$ cat config.mk
export PLATFORM = ihp-sg13g2
export DESIGN_NAME = w_gen
export DESIGN_NICKNAME = d
export VERILOG_FILES = /design/src/rtl/w_gen.sv
export SDC_FILE = /design/constraint.sdc
export NUM_CORES = 1
export LEC_CHECK = 0
export ABC_AREA = 1
export BUFFER_PORTS_ARGS = -buffer_cell sg13g2_buf_2
export CAP_MARGIN = 10
export CORE_MARGIN = 20
export CORE_UTILIZATION = 35
export DETAILED_ROUTE_END_ITERATION = 10
export HOLD_SLACK_MARGIN = 0.06
export SLEW_MARGIN = 10
export SYNTH_ARGS = -nofsm -noshare
export SYNTH_HDL_FRONTEND = slang
export SYNTH_SLANG_ARGS = --single-unit
$ cat constraint.sdc
create_clock -name clk -period 0.9 [get_ports clk]
set_input_delay 0.18 -clock clk [delete_from_list [all_inputs] [get_ports clk]]
set_output_delay 0.18 -clock clk [all_outputs]
set_load 0.1 [all_outputs]
$ cat src/rtl/w_gen.sv
// rtl/w_gen.sv - serializes a captured bit field MSB-first with optional gapped repeats
module w_gen #(
    parameter int GAP_CYCLES = 2
) (
    input  logic       clk,
    input  logic       rst,
    input  logic       start,
    input  logic [7:0] pattern,
    input  logic [3:0] len,
    input  logic [2:0] reps,
    output logic       w,
    output logic       busy,
    output logic       done,
    output logic       err
);

    typedef enum logic [1:0] {
        IDLE  = 2'd0,
        SHIFT = 2'd1,
        GAP   = 2'd2,
        DONE  = 2'd3
    } state_t;

    localparam logic [3:0] GAP_LAST = 4'(GAP_CYCLES - 1);

    state_t     state;
    logic [7:0] pat_q;
    logic [2:0] top_q;
    logic [2:0] idx;
    logic [2:0] rep_cnt;
    logic [3:0] gap_cnt;

    logic       len_ok;
    logic [2:0] top_in;
    logic [2:0] idx_next;

    // Request legality, index of the first bit to send, and the next bit index
    always_comb begin
        len_ok   = (len != 4'd0) && (len <= 4'd8);
        top_in   = len[2:0] - 3'd1;
        idx_next = idx - 3'd1;
    end

    // Control FSM; every output is a register updated here
    always_ff @(posedge clk) begin
        if (rst) begin
            state   <= IDLE;
            pat_q   <= 8'd0;
            top_q   <= 3'd0;
            idx     <= 3'd0;
            rep_cnt <= 3'd0;
            gap_cnt <= 4'd0;
            w       <= 1'b0;
            busy    <= 1'b0;
            done    <= 1'b0;
            err     <= 1'b0;
        end else begin
            done <= 1'b0;
            err  <= 1'b0;
            case (state)
                IDLE: begin
                    w    <= 1'b0;
                    busy <= 1'b0;
                    if (start) begin
                        if (len_ok) begin
                            pat_q   <= pattern;
                            top_q   <= top_in;
                            idx     <= top_in;
                            rep_cnt <= reps;
                            w       <= pattern[top_in];
                            busy    <= 1'b1;
                            state   <= SHIFT;
                        end else begin
                            err <= 1'b1;
                        end
                    end
                end
                SHIFT: begin
                    if (idx != 3'd0) begin
                        idx <= idx_next;
                        w   <= pat_q[idx_next];
                    end else if (rep_cnt != 3'd0) begin
                        rep_cnt <= rep_cnt - 3'd1;
                        gap_cnt <= GAP_LAST;
                        w       <= 1'b0;
                        state   <= GAP;
                    end else begin
                        w     <= 1'b0;
                        busy  <= 1'b0;
                        done  <= 1'b1;
                        state <= DONE;
                    end
                end
                GAP: begin
                    if (gap_cnt != 4'd0) begin
                        gap_cnt <= gap_cnt - 4'd1;
                    end else begin
                        idx   <= top_q;
                        w     <= pat_q[top_q];
                        state <= SHIFT;
                    end
                end
                DONE: begin
                    w     <= 1'b0;
                    busy  <= 1'b0;
                    state <= IDLE;
                end
                default: state <= IDLE;
            endcase
        end
    end

endmodule

$ cat ihp-sg13g2_excerpts/config.mk
# Excerpt of ihp-sg13g2/config.mk
# The design's config.mk overrides what is set with ?=.
export DONT_USE_CELLS += \
sg13g2_lgcp_1 \
sg13g2_sighold \
sg13g2_slgcp_1 \
sg13g2_dfrbp_2
export IO_PLACER_V ?= Metal2
export IO_PLACER_H ?= Metal3
export CORE_MARGIN ?= 17.5
export PLACE_DENSITY ?= 0.65
export MIN_ROUTING_LAYER    ?= Metal2
export MAX_ROUTING_LAYER    ?= Metal5
$ cat ihp-sg13g2_excerpts/tech.lef
# Excerpt of ihp-sg13g2/lef/sg13g2_tech.lef
LAYER Metal1
  TYPE ROUTING ;
  DIRECTION HORIZONTAL ;
  PITCH 0.42 ;
  WIDTH 0.16 ;
END Metal1
LAYER Metal2
  TYPE ROUTING ;
  DIRECTION VERTICAL ;
  PITCH 0.48 ;
  WIDTH 0.20 ;
END Metal2
LAYER Metal3
  TYPE ROUTING ;
  DIRECTION HORIZONTAL ;
  PITCH 0.42 ;
  WIDTH 0.20 ;
END Metal3
LAYER Metal4
  TYPE ROUTING ;
  DIRECTION VERTICAL ;
  PITCH 0.48 ;
  WIDTH 0.20 ;
END Metal4
LAYER Metal5
  TYPE ROUTING ;
  DIRECTION HORIZONTAL ;
  PITCH 0.42 ;
  WIDTH 0.20 ;
END Metal5
# Excerpt of ihp-sg13g2/lef/sg13g2_stdcell.lef
SITE CoreSite
  CLASS CORE ;
  SIZE 0.48 BY 3.78 ;
END CoreSite
$ cat ihp-sg13g2_excerpts/setRC.tcl
# Excerpt of ihp-sg13g2/setRC.tcl
# Resistance in kohm and capacitance in pF, per um of wire. Final timing uses extracted values instead.
set_layer_rc -layer Metal2 -resistance 2.53519E-03 -capacitance 1.69121E-04
set_layer_rc -layer Metal3 -resistance 1.54329E-03 -capacitance 1.82832E-04
set_layer_rc -layer Metal4 -resistance 6.31424E-04 -capacitance 1.66454E-04
set_layer_rc -layer Metal5 -resistance 6.84051E-04 -capacitance 8.57431E-05
set_wire_rc -signal -resistance 2.07259E-03 -capacitance 1.73072E-04
set_wire_rc -clock -resistance 2.48603E-03 -capacitance 1.44812E-04
$ cat ihp-sg13g2_excerpts/cells.lib
/* An excerpt, not the whole library; the values are those that the flow read. It holds, for a
   selection of cell families, the type with the most instances after synthesis of run 1. It also
   covers part of the worst setup path after synthesis of run 1. Some of that path's arcs have their
   delay table, with only the index points near the path's slews and loads. Where several tables fit
   an arc's edges, the slowest sets its delay; tables that set no delay on this path are left out.
   Further tables are examples, with their first few index points only. Everything else is left out.
   */
/* ihp-sg13g2/lib/sg13g2_stdcell_typ_1p20V_25C.lib */
library (sg13g2_stdcell_typ_1p20V_25C) {
  delay_model : table_lookup;
  capacitive_load_unit (1,pf);
  leakage_power_unit : "1pW";
  time_unit : "1ns";
  voltage_unit : "1V";
  input_threshold_pct_fall : 50;
  input_threshold_pct_rise : 50;
  nom_temperature : 25;
  nom_voltage : 1.2;
  output_threshold_pct_fall : 50;
  output_threshold_pct_rise : 50;
  slew_lower_threshold_pct_fall : 20;
  slew_lower_threshold_pct_rise : 20;
  slew_upper_threshold_pct_fall : 80;
  slew_upper_threshold_pct_rise : 80;
  operating_conditions (sg13g2_stdcell_typ_1p20V_25C) {
    process : 1;
    temperature : 25;
    voltage : 1.2;
  }
  power_lut_template (POWER_7x7ds1) {
    variable_1 : input_transition_time;
    variable_2 : total_output_net_capacitance;
  }
  lu_table_template (TIMING_DELAY_7x7ds1) {
    variable_1 : input_net_transition;
    variable_2 : total_output_net_capacitance;
  }
  cell (sg13g2_a21oi_1) {
    area : 9.072;
    cell_leakage_power : 114.477;
    pin (Y) {
      direction : "output";
      function : "!((A1*A2)+B1)";
      timing () {
        related_pin : "B1";
        timing_sense : negative_unate;
        timing_type : combinational;
        when : "(A1 * !A2)";
        cell_fall (TIMING_DELAY_7x7ds1) {
          index_1 ("0.0186, 0.0966");
          index_2 ("0.001, 0.0234");
          values ( \
            "0.0222611, 0.0743531", \
            "0.0440485, 0.120523" \
          );
        }
      }
    }
    pin (A1) {
      direction : "input";
      capacitance : 0.00301392;
      rise_capacitance : 0.00298592;
      fall_capacitance : 0.00304192;
    }
    pin (A2) {
      direction : "input";
      capacitance : 0.00304949;
      rise_capacitance : 0.00309582;
      fall_capacitance : 0.00300316;
    }
    pin (B1) {
      direction : "input";
      capacitance : 0.00287829;
      rise_capacitance : 0.0029488;
      fall_capacitance : 0.00280779;
    }
  }
  cell (sg13g2_buf_16) {
    area : 45.36;
    pin (X) {
      direction : "output";
      function : "A";
      timing () {
        related_pin : "A";
        timing_sense : positive_unate;
        timing_type : combinational;
        cell_fall (TIMING_DELAY_7x7ds1) {
          index_1 ("0.0186, 0.0966");
          index_2 ("0.001, 0.3744");
          values ( \
            "0.0631229, 0.12956", \
            "0.100157, 0.167888" \
          );
        }
      }
    }
    pin (A) {
      direction : "input";
      capacitance : 0.0170499;
      rise_capacitance : 0.0173358;
      fall_capacitance : 0.016764;
    }
  }
  cell (sg13g2_buf_8) {
    area : 23.5872;
    pin (X) {
      direction : "output";
      function : "A";
      timing () {
        related_pin : "A";
        timing_sense : positive_unate;
        timing_type : combinational;
        cell_fall (TIMING_DELAY_7x7ds1) {
          index_1 ("0.0186, 0.0966, 0.174");
          index_2 ("0.001, 0.1872");
          values ( \
            "0.0630408, 0.128584", \
            "0.100198, 0.166951", \
            "0.124937, 0.193854" \
          );
        }
      }
    }
    pin (A) {
      direction : "input";
      capacitance : 0.00856578;
      rise_capacitance : 0.00870885;
      fall_capacitance : 0.00842272;
    }
  }
  cell (sg13g2_inv_1) {
    area : 5.4432;
    cell_leakage_power : 63.0032;
    pin (Y) {
      direction : "output";
      function : "!(A)";
    }
    pin (A) {
      direction : "input";
      capacitance : 0.00286745;
      rise_capacitance : 0.0029192;
      fall_capacitance : 0.00281571;
    }
  }
  cell (sg13g2_nand2_1) {
    area : 7.2576;
    cell_leakage_power : 81.2456;
    pin (Y) {
      direction : "output";
      function : "!(A*B)";
      timing () {
        related_pin : "B";
        timing_sense : negative_unate;
        timing_type : combinational;
        cell_rise (TIMING_DELAY_7x7ds1) {
          index_1 ("0.0186, 0.0966");
          index_2 ("0.001, 0.0234");
          values ( \
            "0.0264791, 0.090237", \
            "0.0522366, 0.133473" \
          );
        }
      }
      internal_power () {
        related_pin : "B";
        rise_power (POWER_7x7ds1) {
          index_1 ("0.0186, 0.0966, 0.174");
          index_2 ("0.001, 0.0234, 0.039");
          values ( \
            "0.00191815, 0.00206323, 0.00203896", \
            "0.00176814, 0.00192937, 0.00193448", \
            "0.00188254, 0.00186873, 0.00190522" \
          );
        }
      }
    }
    pin (A) {
      direction : "input";
      capacitance : 0.00288593;
      rise_capacitance : 0.00292764;
      fall_capacitance : 0.00284422;
    }
    pin (B) {
      direction : "input";
      capacitance : 0.00297812;
      rise_capacitance : 0.00309603;
      fall_capacitance : 0.0028602;
    }
  }
  cell (sg13g2_nor2_2) {
    area : 10.8864;
    pin (Y) {
      direction : "output";
      function : "!(A+B)";
      timing () {
        related_pin : "A";
        timing_sense : negative_unate;
        timing_type : combinational;
        cell_rise (TIMING_DELAY_7x7ds1) {
          index_1 ("0.0186, 0.0966");
          index_2 ("0.001, 0.0234");
          values ( \
            "0.0393946, 0.106203", \
            "0.0627281, 0.136898" \
          );
        }
      }
    }
    pin (A) {
      direction : "input";
      capacitance : 0.00580332;
      rise_capacitance : 0.0057576;
      fall_capacitance : 0.00584904;
    }
    pin (B) {
      direction : "input";
      capacitance : 0.00560432;
      rise_capacitance : 0.00575112;
      fall_capacitance : 0.00545751;
    }
  }
  cell (sg13g2_o21ai_1) {
    area : 9.072;
    pin (Y) {
      direction : "output";
      function : "!((A1+A2)*B1)";
      timing () {
        related_pin : "A2";
        timing_sense : negative_unate;
        timing_type : combinational;
        cell_rise (TIMING_DELAY_7x7ds1) {
          index_1 ("0.0186, 0.0966, 0.174");
          index_2 ("0.001, 0.0234, 0.039");
          values ( \
            "0.0584838, 0.216364, 0.323736", \
            "0.0878974, 0.251992, 0.359716", \
            "0.108542, 0.286795, 0.394957" \
          );
        }
      }
    }
    pin (A1) {
      direction : "input";
      capacitance : 0.00337155;
      rise_capacitance : 0.00346418;
      fall_capacitance : 0.00327892;
    }
    pin (A2) {
      direction : "input";
      capacitance : 0.0033406;
      rise_capacitance : 0.00352754;
      fall_capacitance : 0.00315366;
    }
    pin (B1) {
      direction : "input";
      capacitance : 0.00320963;
      rise_capacitance : 0.00329962;
      fall_capacitance : 0.00311964;
    }
  }
}
# == The excerpt's cells in the synthesized netlist of run 1 ==
# synth_cell_usage
lib_cell,count,total_area_um2
nand2_1,50,362.9
inv_1,32,174.2
a21oi_1,28,254.0
o21ai_1,24,217.7
nor2_2,3,32.7
buf_16,1,45.4
buf_8,1,23.6
types not in the excerpt (16),102,2014.0
total,241,3124.4

# == Cell delays on the worst setup path before layout of run 1 ==
# No wires, ideal clock.
# synth_launch
path_kind,input -> register
port_arrival_ns,0.1800
# synth_arcs
lib_cell,pins,edge_in_out,in_slew_ns,fanout,load_cap_pF,arc_delay_ns,out_arrival_ns
nor2_2,A->Y,fall->rise,0.0000,6,0.0221,0.0952,0.2752
nand3_1,A->Y,rise->fall,0.1065,1,0.0029,0.0840,0.3591
nand2_1,B->Y,fall->rise,0.0638,2,0.0059,0.0576,0.4167
nand3_1,A->Y,rise->fall,0.0458,1,0.0084,0.0993,0.5160
buf_8,A->X,fall->fall,0.0968,8,0.0442,0.1157,0.6317
buf_16,A->X,fall->fall,0.0343,10,0.0312,0.0760,0.7077
o21ai_1,A2->Y,fall->rise,0.0224,1,0.0030,0.0737,0.7814
a21oi_1,B1->Y,rise->fall,0.0666,1,0.0014,0.0369,0.8183
# synth_path_end
arrival_ns,0.8183
required_time_ns,0.7750
path_slack_ns,-0.0433

==> results.py, run 1 <==
metrics = {
    "status": {
        "outcome": "finished with violations",
        "violations": "negative setup slack",
    },
    "setup_path": {
        "start_kind": "flip-flop",
        "arrival_ns": 1.09,
        "cp_data_required_time_ns": 0.98,
        "crit_fanout": 8,
        "path_class": "reg -> reg",
        "endpoint_kind": "flip-flop",
        "rrSetupSlack_ns": -0.11,
    },
    "sta": {
        "fin_tns_setup_ns": -0.782,
        "slew_viol_final": 0,
        "worst_clock_skew_ns": 0.00351,
        "min_period_over_period": 1.12,
        "hold_viol": 0,
        "drv_fanout": 0,
        "setup_viol": 12,
        "fin_crit_ns": 1.01,
        "tightest_slew_ns": 0.216,
        "fmax_mhz": 992,
        "slew_headroom": 0.914,
        "fin_ws_ns": -0.108,
        "rsz0062_at_grt": "true",
    },
    "clock_network": {
        "clkTransAtPathRegs_ns": 0.05,
        "cts_made_buffers": 5,
        "clock_latency_ns": 0.20,
        "cts_hold_buf": 0,
        "htree_levels": 2,
        "clock_path_buffers": 2,
        "cts_tree": "built",
        "clock_tree.root_cell": "buf_4",
        "cts_sinks": 27,
    },
    "floorplanning": {
        "nWellTaps": 0,
        "initial_core_util": 0.366,
        "core-area_mm2": 0.00853,
        "io_pins": 22,
        "rows": 24,
        "die_w_um": 134,
        "die-area_mm2": 0.0181,
        "die-height_um": 134,
    },
    "detailed_routing": {
        "routed_wl_um": 6050,
        "antenna_left": 0,
        "vias_per_cell": 4.95,
        "dr.first_iter.drc_count": 61,
        "routed-wl-metal3_um": 2680,
        "first_pass_iters": 4,
        "wl_per_cell_um": 16.9,
        "wl_metal2_um": 3250,
        "route.detailed.drc": 0,
        "via_count": 1776,
        "routed-wl-metal4_um": 128,
    },
    "cells_and_area": {
        "nets": 376,
        "stdcell_area_mm2": 0.00417,
        "fin_cells": 359,
        "final_layout_size_suffix_gt1_frac": 0.226,
        "syn_to_final_growth_pct": 33.6,
        "n_antenna_cell": 0,
    },
    "global_routing": {
        "grt-ovfl-total": 0,
        "antenna_found_initial": 0,
        "grt_pass1_wl_um": 10100,
        "grt_usage": 0.0492,
        "grt_start_max_net_pins": 9,
        "grt_pass1_vias": 1809,
    },
    "synth": {
        "avgSynthCellArea_um2": 13.0,
        "ys_types": 23,
        "yosysTopAreaCellShare": 0.423,
        "synthTopCellsByArea": "dfrbpq_1, nand2_1, a21oi_1",
        "synth_warnings": 1,
        "syn-cell-area_mm2": 0.00312,
        "synth_cells": 241,
        "yosysTopAreaCell": "dfrbpq_1",
        "ys_seq_area_frac": 0.423,
        "synth-seq-cells": 27,
    },
    "pwr": {
        "power-per-cell-area_mw_per_mm2": 774,
        "peakVddDrop_uv": 7060,
        "p_leak_nw": 284,
    },
    "place": {
        "dpl_worst_slack_ns": -0.200,
        "port_buffers": 21,
        "dp_hpwl_um": 4890,
        "placed_area_mm2": 0.00386,
        "gp_congestion": 0.503,
        "dp.cells": 337,
    },
    "worst_hold_path": {
        "hp-class": "in -> reg",
    },
    "job": {
        "drv_cap": 0,
    },
}
what timing repair did:
| item | in CTS | in global routing |
|---|---|---|
| gates resized for setup | 10 | 18 |
| pin swaps | 8 | 12 |
| setup buffers | 7 | 8 |
| endpoints found under the setup margin | 21 | 22 |
cell usage in the layout (no fill, tap or decap), drive strengths merged:
cell type and count:
nor2b 5, dfrbpq 27, nand4 2, a21oi 30
nand2 52, inv 35, a21o 1, nand2b 2
nor2 30, tiehi 27, nor3 5, buf 97
nand3 16, o21ai 24, xnor2 6
routing by layer:
layer,share of wire,GRT usage
Metal5,0,0
Metal4,0.021,0
Metal3,0.44,0.0822
Metal2,0.54,0.119
flip-flops by register name, indices dropped and copies added (netlist names):
signal   flops
rep_cnt      3
busy         1
state        2
idx          3
err          1
pat_q        8
w            1
top_q        3
gap_cnt      4
done         1
Yosys cell counts (all sizes together):
cell type  instances
a21o               1
a21oi             30
buf                6
dfrbpq            27
inv               34
nand2             52
nand2b             2
nand3             16
nand4              2
nor2              30
nor2b              5
nor3               5
o21ai             24
tiehi              1
xnor2              6
metrics by stage:
| stage | total power [mW] | util | hold slack (ns) |
|---|---|---|---|
| after floorplan | 2.39 | - | 0.233 |
| after global placement | 2.64 | 0.452 | 0.266 |
| after detailed placement | 2.66 | 0.452 | 0.271 |
| after CTS | 3.20 | 0.473 | 0.156 |
| after global routing | 3.42 | 0.489 | 0.165 |
| final | 3.23 | 0.489 | 0.159 |
layout make-up:
| class | count | area, µm² |
|---|---|---|
| timing repair buffer | 90 | 753 |
| sequential | 27 | 1330 |
| inverter | 34 | 200 |
| clock inverter | 1 | 5.44 |
| clock buffer | 7 | 87.1 |
| tie | 27 | 196 |
| fill | 553 | 4360 |
| multi-input combinational | 173 | 1600 |
path summary, 6_finish.rpt:
kind / start / end / cells past startpoint
max: gap_cnt[1]$_SDFFE_PP0P_ / gap_cnt[1]$_SDFFE_PP0P_ / 8
min: start / err$_SDFF_PP0_ / 3
max reg2reg: gap_cnt[1]$_SDFFE_PP0P_ / gap_cnt[1]$_SDFFE_PP0P_ / 8
min reg2reg: gap_cnt[3]$_SDFFE_PP0P_ / gap_cnt[3]$_SDFFE_PP0P_ / 2
worst max-delay path, cell delays in order (launching register included):
cell	delay [ns]
dfrbpq_2	0.20
nor2_2	0.06
nand2b_1	0.09
o21ai_1	0.16
buf_8	0.13
a21oi_2	0.09
buf_1	0.09
nand2_2	0.04
a21oi_2	0.05
report_power, final:
part	internal, mW	switching (mW)
Clock	0.234	0.273
Sequential	1.80	0.0545
Combinational	0.356	0.513
Total	2.39	0.841
logic make-up (layout without fill, tap and decap cells):
| family | count (synthesis) | count (layout) | share of synthesized area |
|---|---|---|---|
| AND/OR/NAND/NOR | 112 | 112 | 0.286 |
| other | 1 | 27 | 0.00232 |
| buffers and inverters | 40 | 132 | 0.0964 |
| XOR/XNOR | 6 | 6 | 0.0279 |
| AO/OA/AOI/OAI | 55 | 55 | 0.164 |
| flip-flops | 27 | 27 | 0.423 |
Power figures use the tool's default switching activity.
==> run 2: changes to the inputs <==
--- a/config.mk
+++ b/config.mk
@@ -5,11 +5,12 @@
 export SDC_FILE = /design/constraint.sdc
 export NUM_CORES = 1
 export LEC_CHECK = 0
-export ABC_AREA = 1
+export ABC_CLOCK_PERIOD_IN_PS = 900
 export BUFFER_PORTS_ARGS = -buffer_cell sg13g2_buf_2
 export CAP_MARGIN = 10
 export CORE_MARGIN = 20
 export CORE_UTILIZATION = 35
+export CTS_CLUSTER_SIZE = 5
 export DETAILED_ROUTE_END_ITERATION = 10
 export HOLD_SLACK_MARGIN = 0.06
 export SLEW_MARGIN = 10
==> run 2 against run 1 <==
- the run still ends with negative setup slack unresolved
- clock power decreased by 7.5%
- maximum frequency down 1.4%
- flip-flop and latch count unchanged
- area after synthesis down 3.5%
- clock skew is 0.00063 ns lower
- clock-buffer cell count decreased by 2
- worst hold slack got worse by 0.0075 ns
- critical path type unchanged
- largest cell class unchanged
==> results.py, run 2 <==
metrics = {
    "status": {
        "outcome": "finished with violations",
        "violations": "negative setup slack",
    },
    "setup_path": {
        "endpoint_kind": "flip-flop",
        "path_class": "reg -> reg",
        "arrival_ns": 1.11,
        "cp_data_required_time_ns": 0.99,
        "crit_fanout": 8,
        "start_kind": "flip-flop",
    },
    "sta": {
        "hold-worst-slack_ns": 0.151,
        "slew_viol_final": 0,
        "fmax_mhz": 978,
        "tightest_slew_ns": 0.219,
        "slew_headroom": 0.913,
        "fin_crit_ns": 1.02,
        "drv_fanout": 0,
        "min_period_over_period": 1.14,
        "hold_viol": 0,
        "setup_viol": 23,
        "fin_ws_ns": -0.122,
        "rsz0062_at_grt": "true",
        "worst_clock_skew_ns": 0.00288,
    },
    "clock_network": {
        "clock_path_buffers": 2,
        "cts_made_buffers": 5,
        "clock_latency_ns": 0.20,
        "cts_tree": "built",
        "cts_sinks": 27,
        "htree_levels": 2,
        "clock_tree.root_cell": "buf_4",
        "cts_hold_buf": 0,
        "clkTransAtPathRegs_ns": 0.05,
    },
    "cells_and_area": {
        "stdcell_area_mm2": 0.00427,
        "largest-register": "pat_q",
        "final_cell_mix": "buf_1, buf_2, tiehi, dfrbpq_1, a21oi_1",
        "final_layout_size_suffix_gt1_frac": 0.286,
        "largest_registers": "pat_q: 8 flops, gap_cnt: 4 flops",
        "n_antenna_cell": 0,
        "nets": 337,
        "largest_reg_flops": 8,
        "layout_commonest_cell": "buf_1",
        "syn_to_final_growth_pct": 41.5,
    },
    "worst_hold_path": {
        "hp-class": "in -> reg",
    },
    "global_routing": {
        "grt_pass1_vias": 1738,
        "grt_start_max_net_pins": 9,
        "grt_pass1_wl_um": 10500,
        "antenna_found_initial": 0,
        "grt-ovfl-total": 0,
        "grt_usage": 0.0533,
    },
    "detailed_routing": {
        "vias_per_cell": 5.34,
        "first_pass_iters": 4,
        "wl_per_cell_um": 21.1,
        "routed_wl_um": 6690,
        "via_count": 1697,
        "route.detailed.drc": 0,
        "antenna_left": 0,
        "dr.first_iter.drc_count": 89,
    },
    "floorplanning": {
        "nWellTaps": 0,
        "rows": 23,
        "die-area_mm2": 0.0176,
        "io_pins": 22,
        "initial_core_util": 0.376,
        "core-area_mm2": 0.00801,
        "die_w_um": 133,
        "die-height_um": 133,
    },
    "pwr": {
        "power-per-cell-area_mw_per_mm2": 800,
        "p_sw_frac": 0.256,
        "power_frac_clock": 0.137,
        "peakVddDrop_uv": 7980,
        "combPwrFrac": 0.323,
        "seq_power_share": 0.540,
        "p_int_mw": 2.54,
        "p_leak_nw": 251,
        "p_switching_uw": 876,
    },
    "synth": {
        "syn-cell-area_mm2": 0.00301,
        "avgSynthCellArea_um2": 15.7,
        "ys_types": 29,
        "yosysTopAreaCell": "dfrbpq_1",
        "synth_cells": 192,
        "ys_top_cells_by_count": "a21oi_1, dfrbpq_1, nand2_1",
        "ys_seq_area_frac": 0.439,
        "synth-seq-cells": 27,
        "synthTopCellsByArea": "dfrbpq_1, a21oi_1, nand2_1",
        "synth_flop_cell": "dfrbpq_1",
        "yosysTopAreaCellShare": 0.439,
        "synth_warnings": 1,
    },
    "place": {
        "gp_congestion": 0.480,
        "dp_hpwl_um": 5120,
        "port_buffers": 21,
        "placed_area_mm2": 0.00388,
    },
    "job": {
        "drv_cap": 0,
    },
}
-- run 2: cell count changes in the layout (fill, tap and decap cells not counted), moves of 5 or more --
cell      previous run  this run
nand2_1             41        15
nand3_1             16         2
nand2b_1             2         7
mux2_1               0         8
a221oi_1             0         7
buf_2               29        37
nor2_2              10         4
nor2_1              20        12
o21ai_1             24        12
inv_1               29         7
-- run 2: timing repair --
item,in CTS,in global routing
setup buffers,12,9
endpoints found under the setup margin,25,26
resized for setup,23,16
pin swaps,16,16
-- run 2: per-layer routing --
metal / share of wire / wire length (µm) / track usage
Metal5: 0 / 0 / 0
Metal4: 0.035 / 231 / 0
Metal3: 0.41 / 2780 / 0.0829
Metal2: 0.55 / 3690 / 0.137
-- run 2: path summary, 6_finish.rpt --
kind	slack, ns	startpoint	cells after the start	endpoint
worst max register to register	-0.12	idx[0]$_SDFFE_PP0P_	6	idx[1]$_SDFFE_PP0P_
worst min-delay path	0.15	pattern[6]	3	pat_q[6]$_SDFFE_PP0P_
worst min register to register	0.30	gap_cnt[3]$_SDFFE_PP0P_	2	gap_cnt[3]$_SDFFE_PP0P_
worst max-delay path	-0.12	idx[0]$_SDFFE_PP0P_	6	idx[1]$_SDFFE_PP0P_
-- run 2: critical path, cell delays in order (launching register included) --
cell and delay [ns]:
dfrbpq_2 0.23, nor3_2 0.19, buf_2 0.14, nor2_2 0.04, a21oi_2 0.12, or4_1 0.14
a21oi_2 0.05
-- run 2: kinds of logic after synthesis --
family	Yosys count	share of synthesized area
buffers and inverters	18	0.0415
DFF	27	0.439
and+or+nand+nor	78	0.220
other	1	0.00241
xor gates and xnor gates	3	0.0144
muxes	14	0.112
AOI/OAI and AO/OA	51	0.171
-- run 2: area by class of cell --
type | instances | area (µm²)
timing repair buffer | 105 | 931
clock inverter | 1 | 5.44
multi-input combinational | 146 | 1690
inverter | 7 | 39.9
clock buffer | 5 | 72.6
fill | 488 | 3750
tie | 27 | 196
sequential | 27 | 1330
-- run 2: metrics by stage --
step	utilization	power, mW	std cells	setup slack (ns)	TNS, ns
after floorplan	-	2.42	218	-0.145	-1.39
after global placement	0.485	2.76	294	-0.275	-4.96
after detailed placement	0.485	2.76	294	-0.304	-5.73
after CTS	0.519	3.32	311	-0.107	-1.30
after global routing	0.532	3.56	318	-0.202	-3.27
final	0.532	3.41	318	-0.122	-1.45
-- run 2: power groups by stage --
| stage | Clock [mW] | Sequential, mW | Combinational (mW) |
|---|---|---|---|
| 4_1_cts | 0.485 | 1.84 | 0.994 |
| 3_3_place_gp | 0 | 1.85 | 0.903 |
| 3_5_place_dp | 0 | 1.85 | 0.911 |
| 2_1_floorplan | 0 | 1.88 | 0.541 |
| 6_report | 0.469 | 1.84 | 1.10 |
| 5_1_grt | 0.520 | 1.85 | 1.19 |
==> run 3: changes to the inputs <==
--- a/config.mk
+++ b/config.mk
@@ -9,10 +9,11 @@
 export BUFFER_PORTS_ARGS = -buffer_cell sg13g2_buf_2
 export CAP_MARGIN = 10
 export CORE_MARGIN = 20
-export CORE_UTILIZATION = 35
+export CORE_UTILIZATION = 50
 export CTS_CLUSTER_SIZE = 5
 export DETAILED_ROUTE_END_ITERATION = 10
 export HOLD_SLACK_MARGIN = 0.06
+export PLACE_DENSITY_LB_ADDON = 0.2
 export SLEW_MARGIN = 10
 export SYNTH_ARGS = -nofsm -noshare
 export SYNTH_HDL_FRONTEND = slang
==> run 3 against run 2 <==
- the run still ends with negative setup slack unresolved
- highest routed layer unchanged
- worst setup slack improved by 0.026 ns
- via count rose by 4.9%
- maximum frequency rose by 2.6%
- die area fell by 22%
- first-iteration DRC count rose by 52%
- clock power fell by 1%
- sequential power barely moved
- core utilization rose by 23 points
- cell area fell by 1.1%
- global-route usage rose by 1.2 points
- register-to-register slack improved by 0.03 ns
==> results.py, run 3 (same netlist as run 2, synthesis figures left out) <==
metrics = {
    "status": {
        "outcome": "finished with violations",
        "violations": "negative setup slack",
    },
    "global_routing": {
        "grt_pass1_vias": 1748,
        "antenna_found_initial": 0,
        "grt_usage": 0.0656,
        "grt_start_max_net_pins": 9,
        "grt_pass1_wl_um": 10300,
        "grt-ovfl-total": 0,
    },
    "detailed_routing": {
        "first_pass_iters": 4,
        "wl_per_cell_um": 21.8,
        "antenna_left": 0,
        "routed_wl_um": 6640,
        "via_count": 1780,
        "route.detailed.drc": 0,
        "dr.first_iter.drc_count": 135,
        "vias_per_cell": 5.84,
    },
    "floorplanning": {
        "nWellTaps": 0,
        "rows": 19,
        "die-height_um": 118,
        "core-area_mm2": 0.00555,
        "die_w_um": 118,
        "die-area_mm2": 0.0138,
        "initial_core_util": 0.543,
        "io_pins": 22,
    },
    "cells_and_area": {
        "nets": 324,
        "nFillCells": 236,
        "seq_area_mm2": 0.00133,
        "multi_input_area_mm2": 0.00173,
        "final_cell_mix": "buf_1, buf_2, tiehi, dfrbpq_1, nand2_2",
        "syn_to_final_growth_pct": 39.9,
        "largest_reg_flops": 8,
        "largest-register": "pat_q",
        "fin_cells": 305,
        "final_layout_size_suffix_gt1_frac": 0.318,
        "largest_registers": "pat_q: 8 flops, gap_cnt: 4 flops",
        "layout_commonest_cell": "buf_1",
        "n_antenna_cell": 0,
    },
    "clock_network": {
        "clock_latency_ns": 0.20,
        "clkTransAtPathRegs_ns": 0.05,
        "htree_levels": 2,
        "cts_sinks": 27,
        "cts_hold_buf": 0,
        "cts_made_buffers": 5,
        "cts_tree": "built",
        "clock_path_buffers": 2,
        "clock_tree.root_cell": "buf_4",
    },
    "sta": {
        "worst_clock_skew_ns": 0.00585,
        "hold-worst-slack_ns": 0.149,
        "fmax_mhz": 1000,
        "slew_headroom": 0.914,
        "fin_ws_ns": -0.0965,
        "rsz0062_at_grt": "true",
        "drv_fanout": 0,
        "tightest_slew_ns": 0.215,
        "fin_crit_ns": 0.997,
        "hold_viol": 0,
        "setup_viol": 24,
        "min_period_over_period": 1.11,
        "slew_viol_final": 0,
    },
    "pwr": {
        "peakVddDrop_uv": 6960,
        "power-per-cell-area_mw_per_mm2": 799,
        "p_leak_nw": 113,
    },
    "job": {
        "drv_cap": 0,
    },
    "setup_path": {
        "path_class": "reg -> reg",
        "critical-path-top-delay-family": "simple AND/OR/NAND/NOR gates",
        "arrival_ns": 1.07,
        "critPathMaxStageDelay_ns": 0.23,
        "critPathBufInv": 2,
        "crit_fanout": 6,
        "slowest_stage": "dfrbpq_2",
        "cp_data_required_time_ns": 0.97,
        "start_kind": "flip-flop",
        "endpoint_kind": "flip-flop",
        "path_cells": "nor2_2, and2_2, buf_1, a21o_1, buf_2, nand2_1, a21oi_1",
    },
    "worst_hold_path": {
        "hp-class": "in -> reg",
    },
    "place": {
        "port_buffers": 21,
        "gp_congestion": 0.522,
        "dp.cells": 287,
        "dp_hpwl_um": 5050,
    },
}
==> run 3: changes by cell type in the layout (fill, tap and decap cells not counted), moves of 3 or more <==
cell / delta
nand2_2: +7
a21oi_2: +3
nand2_1: -7
buf_8: +4
buf_1: -13
a21oi_1: -3
==> run 3: final cells by class <==
cell class              count  share of cell area
clock buffers               5              0.0172
repair buffers             92               0.201
tie cells                  27              0.0465
flip-flops and latches     27               0.315
clock inverters             1             0.00129
inverters                   7             0.00904
multi-input cells         146               0.410
==> run 3: worst min-delay path, cell delays in order <==
cell	delay [ns]
buf_2	0.06
nand2_2	0.03
a21oi_1	0.05
==> run 3: metrics by stage <==
step / utilization / setup TNS [ns] / setup WS, ns / total power [mW] / area [µm²]
floorplan: - / -1.39 / -0.145 / 2.42 / 3270
global placement: 0.687 / -4.10 / -0.221 / 2.70 / 3810
detailed placement: 0.687 / -4.63 / -0.247 / 2.73 / 3810
CTS: 0.722 / -1.00 / -0.0913 / 3.27 / 4010
global route: 0.760 / -2.69 / -0.165 / 3.52 / 4220
finish: 0.760 / -1.30 / -0.0965 / 3.37 / 4220
==> run 3: path summary, 6_finish.rpt <==
kind | from | end | slack, ns | cells after the start
hold / removal | reps[2] | rep_cnt[2]$_SDFFE_PP0P_ | 0.15 | 3
setup reg to reg | state[0]$_SDFFE_PP0P_ | rep_cnt[0]$_SDFFE_PP0P_ | -0.1 | 7
hold reg to reg | pat_q[7]$_SDFFE_PP0P_ | pat_q[7]$_SDFFE_PP0P_ | 0.31 | 2
setup / recovery | state[0]$_SDFFE_PP0P_ | rep_cnt[0]$_SDFFE_PP0P_ | -0.1 | 7
==> run 3: metal layers <==
metal,GRT usage,up-vias,share of wire,wire [µm]
Metal1,-,904,-,-
Metal2,0.187,779,0.54,3570
Metal3,0.0887,97,0.37,2430
Metal4,0,0,0.097,647
Metal5,0,-,0,0
==> run 3: timing repair <==
action / CTS / global route
gates resized for setup: 16 / 37
endpoints found under the hold margin: 0 / 0
pin swaps: 8 / 21
setup endpoints to repair: 23 / 25
setup buffers: 9 / 6
==> run 3: power by group <==
group          internal [mW]  switching, mW
clock                  0.209          0.254
combinational          0.526          0.535
sequential              1.77         0.0683
